[config.mk]
export PLATFORM = asap7
export DESIGN_NAME = as_id_ex_stage
export DESIGN_NICKNAME = d
export VERILOG_FILES = /design/src/rtl/as_pack.sv /design/src/rtl/as_load_use_detect.sv /design/src/rtl/as_id_ex_stage.sv
export SDC_FILE = /design/constraint.sdc
export NUM_CORES = 1
export LEC_CHECK = 0
export BUFFER_PORTS_ARGS = -buffer_cell BUFx3_ASAP7_75t_R
export CAP_MARGIN = 30
export CORE_ASPECT_RATIO = 1.4
export CORE_MARGIN = 3
export CORE_UTILIZATION = 40
export CORNER = BC
export CTS_BUF_LIST = BUFx16f_ASAP7_75t_R
export CTS_CLUSTER_DIAMETER = 20
export DETAILED_ROUTE_END_ITERATION = 10
export PLACE_DENSITY = 0.71
export SLEW_MARGIN = 10
export SYNTH_ARGS = -nofsm -noshare
export SYNTH_HDL_FRONTEND = slang
export SYNTH_HIERARCHICAL = 1
export SYNTH_MINIMUM_KEEP_SIZE = 0
export SYNTH_SLANG_ARGS = --single-unit
[constraint.sdc]
# times in ps, capacitances in fF
create_clock -name clk_i -period 260 [get_ports clk_i]
set_clock_uncertainty 5 [all_clocks]
set_input_delay 52 -clock clk_i [delete_from_list [all_inputs] [get_ports clk_i]]
set_output_delay 52 -clock clk_i [all_outputs]
set_load 2 [all_outputs]
[src/rtl/as_pack.sv]
// Shared types and constants for the ID/EX stage of the RV64I pipeline.
// ctrl_t carries the decoded control bits that travel with an instruction into EX.
package as_pack;

  localparam int XLEN = 64;

  typedef struct packed {
    logic       reg_wr;
    logic       mem_rd;
    logic       mem_wr;
    logic       mem_to_reg;
    logic       alu_src;
    logic [3:0] alu_op;
    logic       branch;
    logic       jump;
  } ctrl_t;

  localparam ctrl_t CTRL_NOP = '0;

endpackage

[src/rtl/as_load_use_detect.sv]
// Combinational load-use hazard detect: a load in EX whose destination is
// read by the valid instruction currently in ID.
module as_load_use_detect (
  input  logic       ex_valid_i,
  input  logic       ex_mem_rd_i,
  input  logic [4:0] ex_rd_i,
  input  logic       id_valid_i,
  input  logic [4:0] id_rs1_i,
  input  logic [4:0] id_rs2_i,
  input  logic       id_rs1_used_i,
  input  logic       id_rs2_used_i,
  output logic       luh_o
);

  logic rs1_hit;
  logic rs2_hit;

  // A load to x0 never produces a value worth waiting for.
  assign rs1_hit = id_rs1_used_i & (id_rs1_i == ex_rd_i);
  assign rs2_hit = id_rs2_used_i & (id_rs2_i == ex_rd_i);
  assign luh_o   = ex_valid_i & ex_mem_rd_i & (ex_rd_i != 5'd0) & id_valid_i
                 & (rs1_hit | rs2_hit);

endmodule

[src/rtl/as_id_ex_stage.sv]
// ID/EX pipeline register with load-use bubble insertion, branch squash,
// global hold and a saturating stall-cycle counter.
module as_id_ex_stage
  import as_pack::*;
#(
  parameter int XLEN  = 64,
  parameter int CNT_W = 32
) (
  input  logic             clk_i,
  input  logic             rst_ni,
  input  logic             hold_i,
  input  logic             flush_i,
  input  logic             id_valid_i,
  input  logic [XLEN-1:0]  id_pc_i,
  input  logic [XLEN-1:0]  id_rs1_data_i,
  input  logic [XLEN-1:0]  id_rs2_data_i,
  input  logic [XLEN-1:0]  id_imm_i,
  input  logic [4:0]       id_rs1_i,
  input  logic [4:0]       id_rs2_i,
  input  logic [4:0]       id_rd_i,
  input  logic             id_rs1_used_i,
  input  logic             id_rs2_used_i,
  input  logic [2:0]       id_funct3_i,
  input  ctrl_t            id_ctrl_i,
  output logic             id_ex_valid_o,
  output logic [XLEN-1:0]  id_ex_pc_o,
  output logic [XLEN-1:0]  id_ex_rs1_data_o,
  output logic [XLEN-1:0]  id_ex_rs2_data_o,
  output logic [XLEN-1:0]  id_ex_imm_o,
  output logic [4:0]       id_ex_rs1_o,
  output logic [4:0]       id_ex_rs2_o,
  output logic [4:0]       id_ex_rd_o,
  output logic [2:0]       id_ex_funct3_o,
  output ctrl_t            id_ex_ctrl_o,
  output logic             stall_o,
  output logic [CNT_W-1:0] stall_cnt_o
);

  logic luh;

  as_load_use_detect u_luh (
    .ex_valid_i    (id_ex_valid_o),
    .ex_mem_rd_i   (id_ex_ctrl_o.mem_rd),
    .ex_rd_i       (id_ex_rd_o),
    .id_valid_i    (id_valid_i),
    .id_rs1_i      (id_rs1_i),
    .id_rs2_i      (id_rs2_i),
    .id_rs1_used_i (id_rs1_used_i),
    .id_rs2_used_i (id_rs2_used_i),
    .luh_o         (luh)
  );

  // Flush and hold both override the stall: the ID instruction is either
  // being discarded or the whole pipeline is frozen anyway.
  assign stall_o = luh & ~flush_i & ~hold_i;

  // NOTE: every register here is state, so it is written with <= only;
  // blocking assignments would make the outcome depend on block ordering.
  always_ff @(posedge clk_i or negedge rst_ni) begin
    if (!rst_ni) begin
      id_ex_valid_o    <= 1'b0;
      id_ex_pc_o       <= '0;
      id_ex_rs1_data_o <= '0;
      id_ex_rs2_data_o <= '0;
      id_ex_imm_o      <= '0;
      id_ex_rs1_o      <= '0;
      id_ex_rs2_o      <= '0;
      id_ex_rd_o       <= '0;
      id_ex_funct3_o   <= '0;
      id_ex_ctrl_o     <= CTRL_NOP;
      stall_cnt_o      <= '0;
    end else if (hold_i) begin
      // Frozen: everything keeps its value.
    end else if (flush_i || luh) begin
      // Bubble: rd=0 keeps forwarding from ever matching it.
      id_ex_valid_o    <= 1'b0;
      id_ex_pc_o       <= '0;
      id_ex_rs1_data_o <= '0;
      id_ex_rs2_data_o <= '0;
      id_ex_imm_o      <= '0;
      id_ex_rs1_o      <= '0;
      id_ex_rs2_o      <= '0;
      id_ex_rd_o       <= '0;
      id_ex_funct3_o   <= '0;
      id_ex_ctrl_o     <= CTRL_NOP;
      if (!flush_i && stall_cnt_o != '1) begin
        stall_cnt_o <= stall_cnt_o + CNT_W'(1);
      end
    end else begin
      id_ex_valid_o    <= id_valid_i;
      id_ex_pc_o       <= id_pc_i;
      id_ex_rs1_data_o <= id_rs1_data_i;
      id_ex_rs2_data_o <= id_rs2_data_i;
      id_ex_imm_o      <= id_imm_i;
      id_ex_rs1_o      <= id_rs1_i;
      id_ex_rs2_o      <= id_rs2_i;
      id_ex_rd_o       <= id_valid_i ? id_rd_i : 5'd0;
      id_ex_funct3_o   <= id_funct3_i;
      id_ex_ctrl_o     <= id_valid_i ? id_ctrl_i : CTRL_NOP;
    end
  end

endmodule

# ---- Yosys cells after proc, flatten, opt, wreduce, memory -nomap -nowiden
# Cells that the tools add are included.
dict set report totals {
  output_inout_bits 319
  regBits 318
  in_bits 292
  wordCells 50
}
dict set report classes {
  n_mux 12
  eq_ne 3
  addsub 1
  reduce_logical 5
  bitwise 11
}
# cell n
set op_table {}
lappend op_table {{$mux W64} 4}
lappend op_table {{$add A32 B1 Y32 const B} 1}
lappend op_table {{$ne A32 B32 Y1 const B} 1}
lappend op_table {{$mux W11} 2}
lappend op_table {{$mux W5} 4}
lappend op_table {{$eq A5 B5 Y1} 2}
lappend op_table {{$and A1 B1 Y1} 8}
lappend op_table {{$reduce_bool A5 Y1} 1}
lappend op_table {{$mux W3} 1}
lappend op_table {{$reduce_and A3 Y1} 1}
lappend op_table {{$not A1 Y1} 2}
lappend op_table {{$logic_and A1 B1 Y1} 1}
lappend op_table {{$logic_not A1 Y1} 1}
lappend op_table {{$logic_or A1 B1 Y1} 1}
lappend op_table {{$mux W1} 1}
lappend op_table {{$or A1 B1 Y1} 1}

# ---- Longest topological paths before layout
dict set report logic_depth {
  depth_word 6
  mapped_depth 11
  ltp_nobuf 10
}

# ---- Cells and area by module
# The synthesis kept the hierarchy.
# mod area_each_um2 seq_area_each_um2 n_inst cells_per_inst
set modules_own_cells {}
lappend modules_own_cells {as_id_ex_stage 187.499 120.547 1 1124}
lappend modules_own_cells {as_load_use_detect 2.420 0.000 1 17}

# ---- Worst setup path before layout
# Ideal clock, no wire load.
dict set report synth_path {
  path_kind {flip-flop to flip-flop}
  start {register id_ex_rd_o[4]}
  end {register stall_cnt_o[14]}
  path_buffers 1
  path_stages_with_launch 12
  setup_slack_ps -13.5
  setup_ps 14.7
  t_required_ps 240.3
  arrival_ps 253.9
  period_less_slack_ps 273.5
  path_cell_list {DFFASRHQNx1 > INVx1 > XNOR2x1 > AND4x1 > AND3x1 > OA21x2 > NAND2x2 > INVx4 > OA31x2 > BUFx12f > AND5x1 > OA21x2}
}
dict set report synth_between {
  elab_chain_cells 6
  elab_cells_between_ends 11
  classes_between {eq/ne (2); bitwise (6); reduce/logical (3)}
}
# element line_no
set synth_rtl {}
lappend synth_rtl {{start: declaration} as_id_ex_stage.sv:32} ;# output logic [4:0] id_ex_rd_o,
lappend synth_rtl {{start signal: assignment} as_id_ex_stage.sv:97} ;# id_ex_rd_o <= id_valid_i ? id_rd_i : 5'd0;
lappend synth_rtl {{$eq A5 B5 Y1, or another cell as far along} as_load_use_detect.sv:19} ;# assign rs1_hit = id_rs1_used_i & (id_rs1_i == ex_rd_i);
lappend synth_rtl {{$and A1 B1 Y1, on equally long branches} {as_load_use_detect.sv:19, as_load_use_detect.sv:20, as_load_use_detect.sv:21}}
lappend synth_rtl {{$or A1 B1 Y1 / $and A1 B1 Y1 (equally long branches)} {as_load_use_detect.sv:22, as_load_use_detect.sv:21}}
lappend synth_rtl {{$and A1 B1 Y1 *} as_load_use_detect.sv:22} ;# & (rs1_hit | rs2_hit);
lappend synth_rtl {{via luh} as_id_ex_stage.sv:39} ;# logic luh;
lappend synth_rtl {{$logic_or A1 B1 Y1 *} as_id_ex_stage.sv:74} ;# end else if (flush_i || luh) begin
lappend synth_rtl {{$reduce_and A3 Y1 (no source line) *} --}
lappend synth_rtl {{end signal: assignment} as_id_ex_stage.sv:87} ;# stall_cnt_o <= stall_cnt_o + CNT_W'(1);
lappend synth_rtl {{end: declaration} as_id_ex_stage.sv:36} ;# output logic [CNT_W-1:0] stall_cnt_o
# Mark *: on every way through the listed nets, which the timed path passes. The rest lies on a longest branch.
# A chain may end at the register's enable or synchronous reset.

# ---- Worst setup path after layout
dict set report layout_path {
  start {register id_ex_rd_o[0]}
  end {output port stall_o}
}
dict set report layout_between {
  elab_chain_cells 6
  elab_cells_between_ends 11
  classes_between {eq/ne (2); bitwise (8); reduce/logical (1)}
}
# element line_no
set layout_rtl {}
lappend layout_rtl {{$eq A5 B5 Y1, or another cell as far along} as_load_use_detect.sv:19}
lappend layout_rtl {{$and A1 B1 Y1, on equally long branches} {as_load_use_detect.sv:19, as_load_use_detect.sv:20, as_load_use_detect.sv:21}}
lappend layout_rtl {{$or A1 B1 Y1 / $and A1 B1 Y1 (equally long branches)} {as_load_use_detect.sv:22, as_load_use_detect.sv:21}}
lappend layout_rtl {{$and A1 B1 Y1 *} as_load_use_detect.sv:22}
lappend layout_rtl {{via luh} as_id_ex_stage.sv:39}
lappend layout_rtl {{$and A1 B1 Y1 * (2 in series)} as_id_ex_stage.sv:55} ;# assign stall_o = luh & ~flush_i & ~hold_i;
lappend layout_rtl {{end: declaration} as_id_ex_stage.sv:35} ;# output logic stall_o,
# Marked as above.

==> results.py <==
metrics = {
    "run_status": {
        "status": "complete, but fails checks",
        "violations": "setup timing",
    },
    "route": {
        "routed_wl_mm": 7.46,
        "drt-pass1-iter-count": 5,
        "drc_errors": 0,
        "ant_nets": 0,
        "vias_per_cell": 6.99,
        "vias": 17300,
        "post_drt_wl_per_cell_um": 3.01,
        "drt_iter0_drc": 758,
    },
    "critical_path": {
        "cp_data_arrival_time_ps": 239,
        "worstPathRequired_ps": 203,
        "end_kind": "output pin",
        "cp_max_fo": 4,
        "crit_type": "reg -> out",
        "start_kind": "flop",
    },
    "sta": {
        "worstMarginPinSlew_ps": 211,
        "post-route-period-util": 1.14,
        "setup_ws_ps": -36.1,
        "layout_min_cycle_time_ps": 296,
        "hold_viol": 0,
        "setup_viol": 124,
        "rsz0062_at_grt": "true",
        "fmax_mhz": 3380,
        "max_slew_margin": 0.340,
        "fin_setup_tns_ps": -545,
        "final-max-slew-violation-count": 0,
    },
    "clock_network": {
        "clockBufferDepth": 3,
        "clockRootBuffer": "BUFx16f",
        "htree_levels": 1,
        "cts.reportedPaths.clkPinSlew_ps": 18,
        "cts.sinks": 318,
        "cts_buffers": 16,
        "worstSkewPairLatency_ps": 57,
        "cts_tree": "done",
    },
    "cells_and_area": {
        "area_growth_pct": 52.9,
        "mostFrequentLayoutCells": "BUFx3, DFFASRHQNx1, TIEHIx1",
        "final_cells": 2475,
        "nNetsFinal": 2570,
        "fill_cells": 2092,
        "final_common_cell": "BUFx3",
        "n_antenna_cell": 0,
        "final_area_um2": 290,
        "drive_above_1_share": 0.429,
    },
    "synth": {
        "post-synth-top-area-cell": "DFFASRHQNx1",
        "yosysTopAreaCellShare": 0.635,
        "synth_seq_cells": 318,
        "postSynthAreaPerCell_um2": 0.166,
        "ys_types": 33,
        "ys_top_cells_by_area": "DFFASRHQNx1, AO32x1, INVx1",
        "syn_inst": 1141,
        "synth_area_um2": 190,
        "yosysWarnings": 33,
        "synth_seq_area_share": 0.635,
    },
    "global_routing": {
        "track_usage": 0.105,
        "grt_pass1_vias": 15500,
        "use_m2": 0.199,
        "grt_max_degree": 115,
        "grt_most_used_layer": "M2",
        "grt_overflow": 0,
        "gr-usage-m3": 0.175,
        "use_m4": 0.103,
        "grt_pass1_wl_mm": 10.0,
    },
    "placement": {
        "gp_congestion": 0.603,
        "placed_cells": 2222,
        "post-place-ws_ps": -17.3,
        "hpwl_mm": 5.69,
        "port_buffers": 610,
        "postPlaceCellArea_um2": 262,
    },
    "power_and_ir_drop": {
        "power_density_nw_per_um2": 12400,
        "ir_drop_uv": 6740,
        "power_mw": 3.60,
        "cellLeakagePower_nw": 152,
    },
    "floorplanning": {
        "die_x_um": 24.4,
        "rows": 94,
        "io_pins": 611,
        "dieArea_um2": 776,
        "start_util": 0.408,
        "core_area_um2": 466,
        "dieHeight_um": 31.8,
    },
    "hold_path": {
        "hold_class": "in -> reg",
    },
    "flow_run": {
        "drv_cap": 0,
    },
}
## synth_stat cells (all sizes together)
cell type / number
XNOR2: 35
DFFASRHQN: 318
TIEHI: 1
OA31: 1
AO32: 286
NAND2: 2
OR3: 16
OA21: 2
NAND3: 1
OR2: 1
NOR2: 8
AND3: 6
AND4: 6
AND5: 2
AND2: 6
AOI21: 2
OR5: 5
AO31: 1
OR4: 19
INV: 323
BUF: 96
AO21: 3
NOR3: 1
## flip-flops by register name, summed over array words and instances (netlist names)
signal / cells
id_ex_rs1_data_o: 64
id_ex_rs2_data_o: 64
id_ex_rs1_o: 5
id_ex_rd_o: 5
id_ex_imm_o: 64
id_ex_pc_o: 64
id_ex_valid_o: 1
id_ex_rs2_o: 5
stall_cnt_o: 32
id_ex_ctrl_o: 11
id_ex_funct3_o: 3
## metrics by stage
| stage | hold WS (ps) | utilization |
|---|---|---|
| 6_report | 2.00 | 0.623 |
| 5_1_grt | -1.49 | 0.623 |
| 4_1_cts | 0.00314 | 0.601 |
| 3_5_place_dp | 39.7 | 0.563 |
| 3_3_place_gp | 39.9 | 0.563 |
| 2_1_floorplan | 30.1 | - |
## where the power goes
| part | total (mW) | leakage (nW) | switching [mW] | internal, mW |
|---|---|---|---|---|
| clock network | 1.27 | 6.05 | 0.647 | 0.618 |
| logic | 0.875 | 111 | 0.435 | 0.440 |
| registers | 1.46 | 34.7 | 0.0387 | 1.43 |
| total | 3.60 | 152 | 1.12 | 2.48 |
## routing by layer
layer	vias up	wire (µm)
M6	2	18
M3	1883	3000
M4	282	1800
M5	10	577
M7	-	0
M2	9212	2050
M1	5908	-
## cells by family after synthesis
family | count (synthesis) | share of synthesized area
and+or+nand+nor | 73 | 0.0401
AOI/OAI and AO/OA | 295 | 0.182
buffers and inverters | 419 | 0.113
xor gates and xnor gates | 35 | 0.0306
DFF | 318 | 0.635
other | 1 | 0.000230
## final timing paths
kind	from	endpoint	slack [ps]	cells after the start
min in group asynchronous	rst_ni	id_ex_pc_o[10]	8	3
max in group asynchronous	rst_ni	id_ex_pc_o[0]	125	4
max reg2reg	id_ex_rd_o[0]	stall_cnt_o[23]	-24	14
min reg2reg	stall_cnt_o[24]	stall_cnt_o[24]	40	1
min	id_imm_i[20]	id_ex_imm_o[20]	2	2
max	id_ex_rd_o[0]	stall_o	-36	9
## critical path: stages (launching register included)
cell and delay (ps):
DFFASRHQNx1 44, INVx2 15, XNOR2x1 19, AND4x1 23, AND3x1 19, OA21x2 21
NAND2x2 10, INVx4 7, BUFx6f 12, BUFx6f 11
## layout make-up
type                       instances  area, µm²  share of cell area
clock inverter                    10      0.744             0.00256
inverter                         323       14.3              0.0493
timing repair buffer             897       81.4               0.280
tie                              318       13.9              0.0479
clock buffer                      17       5.45              0.0188
multi-input combinational        404       48.5               0.167
tap                              188       5.48              0.0189
sequential                       318        121               0.415
## what timing repair did
item	CTS	global route
cloned	0	19
hold buffers	147	39
pin swaps	23	48
endpoints found under the hold margin	178	43
endpoints found under the setup margin	22	170
gates resized for setup	11	87
setup buffers	8	19
(Power assumes the default switching activity.)
